[src/rtl/fmap_writer.sv]
// Feature-map write-back engine: crops a padded raster stream and writes the interior
// pixels at a fixed row pitch through a small FIFO. Optional ReLU via FMAP_WRITER_RELU_EN.
module fmap_writer #(
    parameter int DATA_W     = 8,
    parameter int ADDR_W     = 13,
    parameter int ROW_PITCH  = 64,
    parameter int FIFO_DEPTH = 4
) (
    input  logic              clk,
    input  logic              rst_n,
    input  logic              start,
    input  logic [6:0]        in_w,
    input  logic [6:0]        in_h,
    input  logic [3:0]        crop_x,
    input  logic [3:0]        crop_y,
    input  logic              in_valid,
    output logic              in_ready,
    input  logic [DATA_W-1:0] in_data,
    input  logic              mem_grant,
    output logic              mem_we,
    output logic [ADDR_W-1:0] mem_addr,
    output logic [DATA_W-1:0] mem_wdata,
    output logic              busy,
    output logic              done,
    output logic              cfg_err
);

    localparam int PTR_W = (FIFO_DEPTH > 1) ? $clog2(FIFO_DEPTH) : 1;

    typedef enum logic [1:0] {IDLE, RUN, DRAIN} state_t;

    state_t            state_reg, state_next;
    logic [6:0]        w_reg, h_reg, x_reg, y_reg;
    logic [3:0]        cx_reg, cy_reg;
    logic [PTR_W-1:0]  wr_ptr_reg, rd_ptr_reg;
    logic [PTR_W:0]    count_reg;
    logic              mem_we_reg, done_reg, cfg_err_reg;
    logic [ADDR_W-1:0] mem_addr_reg;
    logic [DATA_W-1:0] mem_wdata_reg;

    logic [ADDR_W-1:0] fifo_addr [FIFO_DEPTH];
    logic [DATA_W-1:0] fifo_data [FIFO_DEPTH];

    logic              cfg_ok, full, empty, accept, push, pop;
    logic              x_last, y_last, x_keep, y_keep;
    logic              latch_cfg, err_set, finish;
    logic [ADDR_W-1:0] push_addr;
    logic [DATA_W-1:0] push_data;

    assign cfg_ok = (in_w > {2'b00, crop_x, 1'b0}) && (in_h > {2'b00, crop_y, 1'b0});
    assign full   = (count_reg == (PTR_W+1)'(FIFO_DEPTH));
    assign empty  = (count_reg == '0);

    // Deliberately ignores a same-cycle pop: ready depends only on registered state.
    assign in_ready = (state_reg == RUN) && !full;
    assign accept   = in_valid && in_ready;
    assign pop      = !empty && mem_grant;

    assign x_last = (x_reg == w_reg - 7'd1);
    assign y_last = (y_reg == h_reg - 7'd1);
    assign x_keep = (x_reg >= {3'b000, cx_reg}) && (x_reg < w_reg - {3'b000, cx_reg});
    assign y_keep = (y_reg >= {3'b000, cy_reg}) && (y_reg < h_reg - {3'b000, cy_reg});
    assign push   = accept && x_keep && y_keep;

    assign push_addr = ADDR_W'(x_reg - {3'b000, cx_reg})
                     + ADDR_W'(y_reg - {3'b000, cy_reg}) * ADDR_W'(ROW_PITCH);

`ifdef FMAP_WRITER_RELU_EN
    assign push_data = in_data[DATA_W-1] ? '0 : in_data;
`else
    assign push_data = in_data;
`endif

    always_ff @(posedge clk or negedge rst_n) begin
        if (!rst_n) state_reg <= IDLE;
        else        state_reg <= state_next;
    end

    always_comb begin
        state_next = state_reg;
        latch_cfg  = 1'b0;
        err_set    = 1'b0;
        finish     = 1'b0;
        case (state_reg)
            IDLE: begin
                if (start) begin
                    if (cfg_ok) begin
                        state_next = RUN;
                        latch_cfg  = 1'b1;
                    end else begin
                        err_set = 1'b1;
                    end
                end
            end
            RUN: begin
                if (accept && x_last && y_last) state_next = DRAIN;
            end
            DRAIN: begin
                // An empty FIFO means the final pop (if any) is being written this cycle.
                if (empty) begin
                    state_next = IDLE;
                    finish     = 1'b1;
                end
            end
            default: state_next = IDLE;
        endcase
    end

    always_ff @(posedge clk) begin
        if (push) begin
            fifo_addr[wr_ptr_reg] <= push_addr;
            fifo_data[wr_ptr_reg] <= push_data;
        end
    end

    always_ff @(posedge clk or negedge rst_n) begin
        if (!rst_n) begin
            w_reg         <= '0;
            h_reg         <= '0;
            cx_reg        <= '0;
            cy_reg        <= '0;
            x_reg         <= '0;
            y_reg         <= '0;
            wr_ptr_reg    <= '0;
            rd_ptr_reg    <= '0;
            count_reg     <= '0;
            mem_we_reg    <= 1'b0;
            mem_addr_reg  <= '0;
            mem_wdata_reg <= '0;
            done_reg      <= 1'b0;
            cfg_err_reg   <= 1'b0;
        end else begin
            done_reg <= finish;
            if (latch_cfg) begin
                w_reg       <= in_w;
                h_reg       <= in_h;
                cx_reg      <= crop_x;
                cy_reg      <= crop_y;
                x_reg       <= '0;
                y_reg       <= '0;
                cfg_err_reg <= 1'b0;
            end else begin
                if (err_set) cfg_err_reg <= 1'b1;
                if (accept) begin
                    if (x_last) begin
                        x_reg <= '0;
                        y_reg <= y_reg + 7'd1;
                    end else begin
                        x_reg <= x_reg + 7'd1;
                    end
                end
            end

            if (push) wr_ptr_reg <= wr_ptr_reg + 1'b1;
            if (pop)  rd_ptr_reg <= rd_ptr_reg + 1'b1;
            case ({push, pop})
                2'b10:   count_reg <= count_reg + 1'b1;
                2'b01:   count_reg <= count_reg - 1'b1;
                default: count_reg <= count_reg;
            endcase

            mem_we_reg <= pop;
            if (pop) begin
                mem_addr_reg  <= fifo_addr[rd_ptr_reg];
                mem_wdata_reg <= fifo_data[rd_ptr_reg];
            end
        end
    end

    assign mem_we    = mem_we_reg;
    assign mem_addr  = mem_addr_reg;
    assign mem_wdata = mem_wdata_reg;
    assign busy      = (state_reg != IDLE);
    assign done      = done_reg;
    assign cfg_err   = cfg_err_reg;

endmodule

[config.mk]
export PLATFORM = asap7
export DESIGN_NAME = fmap_writer
export DESIGN_NICKNAME = d
export VERILOG_FILES = /design/src/rtl/fmap_writer.sv
export SDC_FILE = /design/constraint.sdc
export NUM_CORES = 1
export LEC_CHECK = 0
export BUFFER_PORTS_ARGS = -buffer_cell BUFx4_ASAP7_75t_R
export CORE_AREA = 1 1 15.4 19.2
export CORNER = BC
export CTS_CLUSTER_SIZE = 25
export DETAILED_ROUTE_END_ITERATION = 8
export DIE_AREA = 0 0 16.4 20.2
export GPL_TIMING_DRIVEN = 1
export PLACE_DENSITY = 0.72
export SLEW_MARGIN = 20
export SYNTH_ARGS = -nofsm -noshare
export SYNTH_HDL_FRONTEND = slang
export SYNTH_SLANG_ARGS = --single-unit
[constraint.sdc]
# times in ps, capacitances in fF
create_clock -name clk -period 360 [get_ports clk]
set_input_delay 36 -clock clk [delete_from_list [all_inputs] [get_ports clk]]
set_output_delay 36 -clock clk [all_outputs]
set_load 2 [all_outputs]
; Word level (Yosys, flattened, before mapping)
; Memories as Yosys holds them, arrays and structs flattened. A register that Yosys moved wholly into a read port is not among the register bits.
; Cells that the tools add are included.
; W data, S select, Z words.
[totals]
latchBits = 0
word_cells = 92
romBits = 0
reg_bits = 48
output_inout_bits = 26
input_bits = 35
n_memories = 2
mem_bits_rw = 84
[classes]
n_div = 0
n_mul = 0
n_bitwise = 0
shifts = 0
reduce_logical = 23
add_sub_neg = 13
magnitude_cmp = 6
n_mux = 24
n_eq_ne = 11
[mem_list]
columns = name, words, width, rd, rd_clocked_by_memory_dff, wr, line
row1 = fifo_addr, 4, 13, 1, 1, 1, 41  ; logic [ADDR_W-1:0] fifo_addr [FIFO_DEPTH];
row2 = fifo_data, 4, 8, 1, 1, 1, 42  ; logic [DATA_W-1:0] fifo_data [FIFO_DEPTH];
[op_table]
columns = operator, n
row1 = $mux W7, 6
row2 = $sub A7 B4 Y7, 3
row3 = $add A7 B1 Y7 const B, 2
row4 = $eq A7 B7 Y1, 2
row5 = $ge A7 B4 Y1, 2
row6 = $gt A7 B5 Y1, 2
row7 = $lt A7 B7 Y1, 2
row8 = $sub A7 B1 Y7 const B, 2
row9 = $add A13 B13 Y13, 1
row10 = $mux W1, 12
row11 = $logic_and A1 B1 Y1, 10
row12 = $reduce_bool A2 Y1, 5
row13 = $mux W2, 4
row14 = $sub A7 B4 Y8, 1
row15 = $ne A2 B2 Y1 const B, 3
row16 = $pmux W2 S3, 1
row17 = $pmux W3 S2, 1
row18 = $add A2 B1 Y2 const B, 2
row19 = $eq A2 B1 Y1 const B, 2
row20 = $eq A2 B2 Y1 const B, 2
row21 = $logic_not A1 Y1, 4
row22 = $reduce_and A4 Y1, 1
row23 = $add A3 B1 Y3 const B, 1
row24 = $eq A3 B3 Y1 const B, 1
row25 = 5 further kinds, 5

; Longest topological paths before layout
; Gate-level depths: netlist of run 1.
[logic_depth]
ltp_word = 8
mapped_depth = 16
mapped_depth_nobuf = 16

; Least setup slack after synthesis of run 1
; OpenSTA, ideal clock, no wires.
[synth_timing]
kind = register to register
start = register x_reg[0]
end = memory fifo_addr[1][12]
slack_ps = -51.0
n_path_buf = 1
setup_ps = 15.1
arrival_ps = 395.9
synth_period_minus_slack_ps = 411.0
required_ps = 344.9
stages_incl_launch_ff = 17
path_cell_list = DFFASRHQNx1 -> BUFx2 -> AND2x2 -> FAx1 -> OAI22x1 -> OA211x2 -> XNOR2x2 -> AND2x2 -> OA21x2 -> AO21x1 -> FAx1 -> FAx1 -> FAx1 -> XOR2x2 -> XNOR2x2 -> XNOR2x2 -> OA21x2
[synth_between]
elab_chain_len = 6
elab_cells_between_ends = 9
classes_between = add/sub (2) / order compare (2) / mux (2) / reduce/logical (3)
[synth_rtl]
columns = item, line
row1 = from (decl), 33  ; logic [6:0] w_reg, h_reg, x_reg, y_reg;
row2 = from (signal assigned), 149  ; x_reg <= x_reg + 7'd1;
row3 = branches (longest 6 deep; another with $add A13 B13 Y13), --
row4 = to (decl), 41
; Several ways; the timed one is not identified.

; Worst setup path after layout of run 1
[layout_timing]
start = register cx_reg[0]
end = memory fifo_addr[1][12]
[layout_between]
elab_chain_len = 7
elab_cells_between_ends = 10
classes_between = add/sub (3) / order compare (2) / mux (2) / reduce/logical (3)
[layout_rtl]
columns = item, line
row1 = from (decl), 34  ; logic [3:0] cx_reg, cy_reg;
row2 = from (signal assigned), 137  ; cx_reg <= crop_x;
row3 = $sub A7 B4 Y7, 61  ; assign x_keep = (x_reg >= {3'b000, cx_reg}) && (x_reg < w_reg - {3'b000, cx_reg});
row4 = $lt A7 B7 Y1, 61
row5 = $logic_and A1 B1 Y1, 61
row6 = $logic_and A1 B1 Y1 (2 in series), 63  ; assign push = accept && x_keep && y_keep;
row7 = $mux W1, 110  ; if (push) begin
row8 = $mux W1 (implied by the code), 111  ; fifo_addr[wr_ptr_reg] <= push_addr;
; Several ways; a longest one is shown, not always the timed one.

==> metrics.md, run 1 <==
| Metric | Value |
|---|---|
| Largest net degree at the start of global routing | 70 |
| Root buffer cell | BUFx4 |
| Post-layout minimum cycle time | 383.8 ps |
| Slew at the pin closest to its max-slew limit | 175.0 ps |
| Area share of the largest cell type after synthesis | 0.2049 |
| CP Max Fanout | 4 |
| Vias | 8731 |
| Fillers | 1328 |
| Post-synth top cells | NAND2x1 (112), INVx1 (104), OA21x2 (89) |
| Max cap viols | 0 |
| Cells on worst reg2reg path | 16 |
| Final ANT Viol Nets | 0 |
| Clk slew on worst S/H paths | 14 ps |
| Die X-Extent | 16.40 um |
| PnR worst setup slack | -23.84 ps |
| Vias in the first global route | 8179 |
| Synth area leaders | DFFASRHQNx1 (20%), DFFHQNx1 (19%), NAND2x1 (7.7%) |
| Drt initial violations | 251 |
| Status | finished, violations left |
| Share of layout cells above drive strength 1 | 0.4186 |
| Grt total ovfl | 0 |
| Setup Skew | 5.807 ps |
| Peak VDD IR | 0.01021 V |
| Max Freq | 2.605 GHz |
| Max reg flops | 52 |
| Core area | 259.8 um^2 |
| Die Y-Extent | 20.20 um |
| Most common cell in the netlist | NAND2x1 |
| Drt wl/cell | 1.905 um |
| Max Buffers Root-to-Sink | 2 |
| Synth Warn # | 1 |
| Final hold slack | -0.5527 ps |
| Crit end category | register |
| Kind of critical path | reg2reg |
| Placed cell area | 140.6 um^2 |
| Asr flop ratio synth | 0.4510 |
| LEAKAGE | 93.01 nW |
| Final wirelength | 2444 um |
| Antenna cells | 0 |
| Routed M2 length | 902 um |
| Top sig layer | M5 |
| Hold Path Class | in2async |
| Final hold vios | 1 |
| Distinct cells, synth | 44 |
| Req. time, crit path | 414 ps |
| Gate Count Post-Synth | 936 |
| Routability Congestion | 0.5729 |
| Mean Syn Cell Area | 0.1364 um^2 |
| Period utilization | 1.066 |
| Slew Viols, Final | 0 |
| P&R area growth vs syn | 18.93% |
| Clock Sink Count | 153 |
| Worst slew margin | 0.4531 |
| CTS buffer count | 17 |
| # rows | 67 |
| I/O Pins | 61 |
| DIE AREA | 331.3 um^2 |
| Initial Util | 0.4912 |
| Main synth FF type | DFFHQNx1 |
| Crit path cell chain | INVx2, AND2x4, FAx1, OAI22x1, OA211x2, XNOR2x2, AND2x4, OA21x2, AO21x1, FAx1, FAx1, FAx1, XOR2x2, XNOR2x2, XNOR2x2, OA21x2 |
| Unrepaired setup endpoints after global routing | true |
| CTS tree | built |
| Synthesized area | 127.6 um^2 |
| Crit path arrival time | 438 ps |
| Critical path's most frequent cell | FAx1 |
| Routed wl M3 | 1315 um |
| CP Launch Type | register |
| Total track usage | 0.09122 |
| Final setup fails | 51 |
| Vias per cell | 6.805 |
| Fin area | 151.8 um^2 |
| M4 WL | 176 um |
| Layout Nets | 1184 |
| Seq/Total Area, Yosys | 0.3968 |
| Max incr delay on CP | 46 ps |
| Failing checks | hold timing, setup timing |
| DRC errors left | 0 |
| First-pass GRT wire length | 3897 um |
| Skew-Pair Late Insertion Delay | 65 ps |
| P per Cell Area | 32780 nW/um^2 |
| TritonRoute pass-1 iters | 4 |
| Total power | 4.976 mW |
| Leading area contributor after synthesis | DFFASRHQNx1 |
| Yosys reg bits | 153 |
| Max stage delay cell, worst path | DFFASRHQNx1 |
| Post-DP HPWL | 1620 um |
| Port Buffers | 60 |
| H-tree Lvls | 4 |
path summary, 6_finish.rpt:
| path | startpoint | end | slack, ps |
|---|---|---|---|
| worst min register to register | fifo_addr[1][9]$_DFFE_PP_ | fifo_addr[1][9]$_DFFE_PP_ | 37 |
| worst min-delay path | rst_n | mem_we$_DFF_PN0_ | -0.6 |
| worst max-delay path | cx_reg[0]$_DFFE_PN0P_ | fifo_addr[1][12]$_DFFE_PP_ | -24 |
| min in group clk | in_h[3] | h_reg[3]$_DFFE_PN0P_ | 2 |
| worst max register to register | cx_reg[0]$_DFFE_PN0P_ | fifo_addr[1][12]$_DFFE_PP_ | -24 |
| max in group asynchronous | rst_n | x_reg[3]$_DFFE_PN0P_ | 306 |
routing by layer:
metal  vias up  track usage
M1        3434            -
M2        4894       0.1970
M3         354       0.2006
M4          49      0.02280
M5           0      0.02045
M6           0            0
M7           -            0
where the power goes:
part	internal, mW	switching, mW
clock network	0.316	0.290
logic	1.63	1.38
registers	1.12	0.232
placed cells by master, fill, tap and decap left out, drive strengths merged, types with 2 or more instances in the layout:
cell and instances:
AND2 41, AND3 15, AND4 11, AND5 7, AO21 66, AO22 7, AO221 16, AO32 2
AOI21 10, AOI221 6, BUF 191, CKINVDC 4, DFFASRHQN 69, DFFHQN 84, FA 13, INV 118
MAJ 8, NAND2 113, NAND3 3, NOR2 40, OA21 89, OA211 37, OA22 2, OAI21 9
OAI22 3, OR2 21, OR3 27, OR4 5, OR5 7, TIEHI 69, XNOR2 36, XOR2 18
critical path, delay by kind of cell, from the launching register on:
family	cells	cell delay, ps
xor gates and xnor gates	4	105
AOI/OAI and AO/OA	5	91
adders and majority gates	4	89
DFF	1	46
and+or+nand+nor	2	30
buffers and inverters	1	10
through the flow:
step	setup WS (ps)	util	hold slack [ps]	TNS (ps)	instances
after CTS	-25.22	0.5751	0.1835	-420.0	1260
after detailed placement	-30.45	0.5410	37.06	-497.4	1198
after global placement	-25.46	0.5410	37.00	-359.0	1198
after global routing	-34.09	0.5842	-0.2648	-1404	1283
final	-23.84	0.5842	-0.5527	-342.7	1283
after floorplan	-41.36	-	19.10	-165.3	1004
logic make-up after synthesis:
kind of cell | Yosys count | synth area share
compound gates | 249 | 0.2127
xor+xnor | 54 | 0.06785
fa+ha+maj | 21 | 0.02901
buf+inv | 170 | 0.08544
flops | 153 | 0.3968
other cells | 1 | 0.0003427
simple gates | 288 | 0.2079
what timing repair did:
item                                    CTS  global route
endpoints found under the setup margin   74            86
setup buffers                             4             5
gates resized for setup                  23            14
gates cloned                             10             2
hold buffers                             17            16
pin swaps                                22            11
endpoints found under the hold margin    47            16
area by class of cell:
| type | count | area (um^2) | share of cell area |
|---|---|---|---|
| sequential | 153 | 50.65 | 0.3337 |
| tie | 69 | 3.018 | 0.01988 |
| timing repair buffer | 172 | 16.37 | 0.1079 |
| multi-input combinational | 614 | 67.00 | 0.4413 |
| inverter | 109 | 4.957 | 0.03265 |
| clock buffer | 19 | 3.718 | 0.02449 |
| tap | 134 | 3.907 | 0.02574 |
| clock inverter | 13 | 2.187 | 0.01441 |
No activity file was read; power rests on OpenSTA's default activity.
==> inputs of run 2 (changes only) <==
Settings changed: CORE_AREA 1 1 15.4 19.2 to 1 1 14.8 18.4, DIE_AREA 0 0 16.4 20.2 to 0 0 15.8 19.4, PLACE_DENSITY 0.72 to 0.77.
==> metrics.md, run 2 (synthesized netlist as in run 1, its figures left out) <==
| Metric | Value |
|---|---|
| Status | finished, violations left |
| Failing checks | setup timing |
| Antenna cells | 0 |
| Grt total ovfl | 0 |
| PnR worst setup slack | -25.99 ps |
| Cell-internal power | 3.076 mW |
| I/O Pins | 61 |
| Commonest non-fill, non-tap cell in the layout | INVx1 |
| Kind of critical path | reg2reg |
| Share of layout cells above drive strength 1 | 0.4228 |
| Placed cell area | 141.0 um^2 |
| Vias per cell | 6.763 |
| First-pass GRT wire length | 3722 um |
| Dpl ws | -30.37 ps |
| Initial Util | 0.5365 |
| Hold Path Class | in2async |
| Clock Sink Count | 153 |
| Req. time, crit path | 414 ps |
| CTS tree | built |
| Max Freq | 2.591 GHz |
| H-tree Lvls | 4 |
| Layout Nets | 1175 |
| Clk slew on worst S/H paths | 13 ps |
| Net Sw Frac | 0.3826 |
| DRC errors left | 0 |
| Setup_tns | -178.6 ps |
| Worst reg2reg endpoint | fifo_addr[3][12]$_DFFE_PP_ |
| Final setup fails | 29 |
| Peak VDD IR | 0.01172 V |
| CP top delay family | XOR/XNOR gates |
| Port Buffers | 60 |
| Cells on worst reg2reg path | 16 |
| Root buffer cell | BUFx4 |
| Worst slew margin | 0.4723 |
| Drt wl/cell | 1.863 um |
| Crit path cell chain | INVx2, AND2x4, FAx1, OAI22x1, OA211x2, XNOR2x2, AND2x4, OA21x2, AO21x1, FAx1, FAx1, FAx1, XOR2x2, XNOR2x2, XNOR2x2, OA21x2 |
| Post-layout minimum cycle time | 386.0 ps |
| Most frequent cells in the layout | INVx1 (102), NAND2x1 (98), OA21x2 (89) |
| Non-Filler Instances | 1268 |
| Final hold vios | 0 |
| # rows | 64 |
| Max cap viols | 0 |
| Max Buffers Root-to-Sink | 2 |
| Clock share of power | 0.122 |
| Worst path bufs/invs | 1 |
| Drt initial violations | 209 |
| Routed M2 length | 869 um |
| Total track usage | 0.09261 |
| Vias in the first global route | 8037 |
| Final ANT Viol Nets | 0 |
| Max incr delay on CP | 46 ps |
| Slew at the pin closest to its max-slew limit | 168.9 ps |
| RR Startpoint | cx_reg[0]$_DFFE_PN0P_ |
| Placed insts | 1198 |
| Crit end category | register |
| Crit path arrival time | 440 ps |
| Post-DP HPWL | 1618 um |
| Skew-Pair Late Insertion Delay | 65 ps |
| LEAKAGE | 92.58 nW |
| Final wirelength | 2362 um |
| Max reg flops | 52 |
| Max stage delay cell, worst path | DFFASRHQNx1 |
| Logic pwr share | 0.603 |
| Setup Skew | 5.100 ps |
| Sequential Power Share | 0.275 |
| Routed wl M3 | 1289 um |
| Sw power | 1.906 mW |
| P per Cell Area | 32920 nW/um^2 |
| Die X-Extent | 15.80 um |
| Slew Viols, Final | 0 |
| CP Max Fanout | 4 |
| Core area | 237.9 um^2 |
| CP Launch Type | register |
| P&R area growth vs syn | 18.55% |
| Unrepaired setup endpoints after global routing | true |
| Final hold slack | 0.2984 ps |
| Largest net degree at the start of global routing | 70 |
| Fin area | 151.3 um^2 |
| Period utilization | 1.072 |
| TritonRoute pass-1 iters | 4 |
| Critical path's most frequent cell | FAx1 |
| Vias | 8576 |
| Routability Congestion | 0.5590 |
| M4 WL | 170 um |
| Die Y-Extent | 19.40 um |
| Reg2Reg Setup Slack | -26 ps |
| DIE AREA | 306.5 um^2 |
| CTS buffer count | 17 |
run 2: changes by cell type in the layout (fill, tap and decap cells not counted), sizes merged:
cell,change
CKINVDC,+1
INV,-2
BUF,-6
AND5,-2
run 2: per-stage QoR:
stage | util | total power, mW
after floorplan | - | 3.822
after global placement | 0.5927 | 4.284
after detailed placement | 0.5927 | 4.311
after CTS | 0.6248 | 4.942
after global routing | 0.6360 | 5.150
final | 0.6360 | 4.982
run 2: metal layers:
layer,part of all wire,track usage
M7,0,0
M6,0,0
M5,0.014,0.01692
M4,0.072,0.02398
M3,0.55,0.2072
M2,0.37,0.1984
run 2: how the worst max path moves through the flow:
stage,startpoint,endpoint,slack (ps),cells after the start
after floorplan,x_reg[0]$_DFFE_PN0P_,fifo_addr[1][12]$_DFFE_PP_,-41,16
after global placement,cx_reg[0]$_DFFE_PN0P_,fifo_addr[1][12]$_DFFE_PP_,-25,16
after detailed placement,cx_reg[0]$_DFFE_PN0P_,fifo_addr[2][12]$_DFFE_PP_,-30,16
after CTS,cx_reg[0]$_DFFE_PN0P_,fifo_addr[2][12]$_DFFE_PP_,-25,16
after global routing,cx_reg[0]$_DFFE_PN0P_,fifo_addr[3][12]$_DFFE_PP_,-33,16
final,cx_reg[0]$_DFFE_PN0P_,fifo_addr[3][12]$_DFFE_PP_,-26,16
run 2: layout make-up:
type	instances	area, um^2
clock buffers	20	3.835
clock inverters	12	2.318
fillers	1155	86.62
inverters	109	4.972
multi-input cells	612	67.21
flip-flops and latches	153	50.65
well taps	128	3.732
tie cells	69	3.018
repair buffers	165	15.59
run 2: power groups by stage:
stage | Sequential [mW] | Combinational, mW | Clock (mW)
detailed placement | 1.38 | 2.93 | 0
global placement | 1.37 | 2.91 | 0
CTS | 1.36 | 2.97 | 0.613
finish | 1.37 | 3.01 | 0.609
floorplan | 1.34 | 2.48 | 0
global route | 1.39 | 3.13 | 0.633
run 2: timing repair:
action	CTS	global route
endpoints found under the setup margin	11	87
resized for setup	2	24
pin swaps	13	19
cloned	1	5
setup buffers	3	7
endpoints found under the hold margin	57	8
hold buffers	16	8
==> inputs of run 3 (changes only) <==
Settings changed: CORE_AREA 1 1 14.8 18.4 to 1 1 18.2 22.7, DIE_AREA 0 0 15.8 19.4 to 0 0 19.2 23.7, PLACE_DENSITY 0.77 to 0.54, RECOVER_POWER set to 50, REMOVE_ABC_BUFFERS set to 1.
==> metrics.md, run 3 (synthesized netlist as in run 1, its figures left out) <==
| Metric | Value |
|---|---|
| Max reg flops | 52 |
| Final ANT Viol Nets | 0 |
| Period utilization | 1.069 |
| Kind of critical path | reg2reg |
| Unrepaired setup endpoints after global routing | true |
| Total track usage | 0.07096 |
| Crit end category | register |
| Cells on worst reg2reg path | 16 |
| I/O Pins | 61 |
| Max Buffers Root-to-Sink | 2 |
| Slew at the pin closest to its max-slew limit | 265.2 ps |
| Layout Nets | 1169 |
| Vias per cell | 6.674 |
| Hold Path Class | in2reg |
| Peak VDD IR | 0.009475 V |
| Grt total ovfl | 0 |
| Commonest non-fill, non-tap cell in the layout | INVx1 |
| Worst Hold Launch | in_w[2] |
| Core area | 370.9 um^2 |
| Fin area | 156.5 um^2 |
| Die Y-Extent | 23.70 um |
| Final setup fails | 52 |
| RR Startpoint | cx_reg[0]$_DFFE_PN0P_ |
| First-pass GRT wire length | 4049 um |
| Hold depth | 3 |
| CTS buffer count | 17 |
| DIE AREA | 455.0 um^2 |
| TritonRoute pass-1 iters | 4 |
| Vias in the first global route | 7816 |
| Skew-Pair Late Insertion Delay | 62 ps |
| Setup_tns | -553.0 ps |
| Post-DP HPWL | 1730 um |
| Max Freq | 2.598 GHz |
| Final wirelength | 2646 um |
| Crit path arrival time | 434 ps |
| Reg2Reg Setup Slack | -25 ps |
| Most frequent cells in the layout | INVx1 (104), OA21x2 (89), DFFHQNx1 (84) |
| Port Buffers | 60 |
| Max cap viols | 0 |
| CP Max Fanout | 4 |
| Req. time, crit path | 409 ps |
| Setup Skew | 5.899 ps |
| Drt wl/cell | 2.045 um |
| Vias | 8636 |
| Root buffer cell | BUFx8 |
| P per Cell Area | 33540 nW/um^2 |
| Worst slew margin | 0.1711 |
| Slew Viols, Final | 0 |
| # rows | 80 |
| Share of layout cells above drive strength 1 | 0.4444 |
| LEAKAGE | 100.7 nW |
| Status | finished, violations left |
| Largest net degree at the start of global routing | 70 |
| Placed cell area | 142.0 um^2 |
| Die X-Extent | 19.20 um |
| Routability Congestion | 0.5292 |
| PnR worst setup slack | -24.98 ps |
| CTS tree | built |
| H-tree Lvls | 4 |
| Post-layout minimum cycle time | 385.0 ps |
| P&R area growth vs syn | 22.64% |
| DRC errors left | 0 |
| Clk slew on worst S/H paths | 12 ps |
| Failing checks | setup timing |
| CP Launch Type | register |
| Final hold vios | 0 |
| Antenna cells | 0 |
| Worst reg2reg endpoint | fifo_addr[1][12]$_DFFE_PP_ |
| Clock Sink Count | 153 |
| Final hold slack | 5.493 ps |
| Hold Crit Endpoint | w_reg[2]$_DFFE_PN0P_ |
| Drt initial violations | 139 |
| Initial Util | 0.3441 |
run 3: changes by cell type in the layout (fill, tap and decap cells not counted), moves of 3 or more:
cell and delta:
BUFx12f +3, BUFx3 -3, NAND2x1 -23, BUFx2 -9, BUFx16f +18, BUFx10 -16, INVx6 +3, NAND2x2 +23
NOR2x1 -8, NOR2x2 +8
run 3: report_power, final:
group	leakage [nW]	internal (mW)	switching [mW]
Combinational	73.8	1.65	1.38
Clock	7.00	0.498	0.332
Sequential	20.0	1.13	0.256
run 3: worst max path at each step:
stage,from,to,depth (start not counted)
global placement,cx_reg[0]$_DFFE_PN0P_,fifo_addr[3][12]$_DFFE_PP_,16
global route,cx_reg[0]$_DFFE_PN0P_,fifo_addr[1][12]$_DFFE_PP_,16
finish,cx_reg[0]$_DFFE_PN0P_,fifo_addr[1][12]$_DFFE_PP_,16
floorplan,y_reg[0]$_DFFE_PN0P_,fifo_addr[0][12]$_DFFE_PP_,13
detailed placement,cx_reg[0]$_DFFE_PN0P_,fifo_addr[1][12]$_DFFE_PP_,16
CTS,cx_reg[0]$_DFFE_PN0P_,fifo_addr[1][12]$_DFFE_PP_,16
run 3: worst max-delay path, stage by stage (launching register included):
cell and delay [ps]:
DFFASRHQNx1 42, INVx1 11, AND2x2 17, FAx1 23, OAI22x1 15, OA211x2 24
XNOR2x2 27, AND2x4 16, OA21x2 16, AO21x1 18, FAx1 24, FAx1 22
FAx1 23, XOR2x2 30, XNOR2x2 25, XNOR2x2 23, OA21x2 16
run 3: stage by stage:
| stage | power, mW | cells | worst slack [ps] | util |
|---|---|---|---|---|
| finish | 5.250 | 1294 | -24.98 | 0.4221 |
| floorplan | 3.719 | 943 | -82.85 | - |
| detailed placement | 4.302 | 1229 | -28.68 | 0.3828 |
| CTS | 5.164 | 1284 | -24.29 | 0.4099 |
| global placement | 4.293 | 1229 | -26.69 | 0.3828 |
| global route | 5.446 | 1294 | -33.11 | 0.4221 |
run 3: layout make-up:
class                      instances  area (um^2)
timing repair buffer             158        16.50
multi-input combinational        613        68.92
clock inverter                    12        1.910
inverter                         109        4.943
tap                              160        4.666
tie                               69        3.018
fill                            1837        214.4
sequential                       153        50.65
clock buffer                      20        5.934
run 3: layer usage:
metal | up-vias | wire [um] | share of wire | global-route usage
M7 | - | 0 | 0 | 0
M6 | 0 | 0 | 0 | 0
M5 | 0 | 37 | 0.014 | 0.01564
M4 | 37 | 144 | 0.054 | 0.01904
M3 | 268 | 1386 | 0.52 | 0.1520
M2 | 4931 | 1077 | 0.41 | 0.1579
M1 | 3400 | - | - | -
run 3: what timing repair did:
item	CTS	global route
gates resized for setup	10	61
cloned	5	6
setup endpoints to repair	59	85
hold buffers	16	0
pin swaps	17	15
endpoints found under the hold margin	40	0
setup buffers	3	6
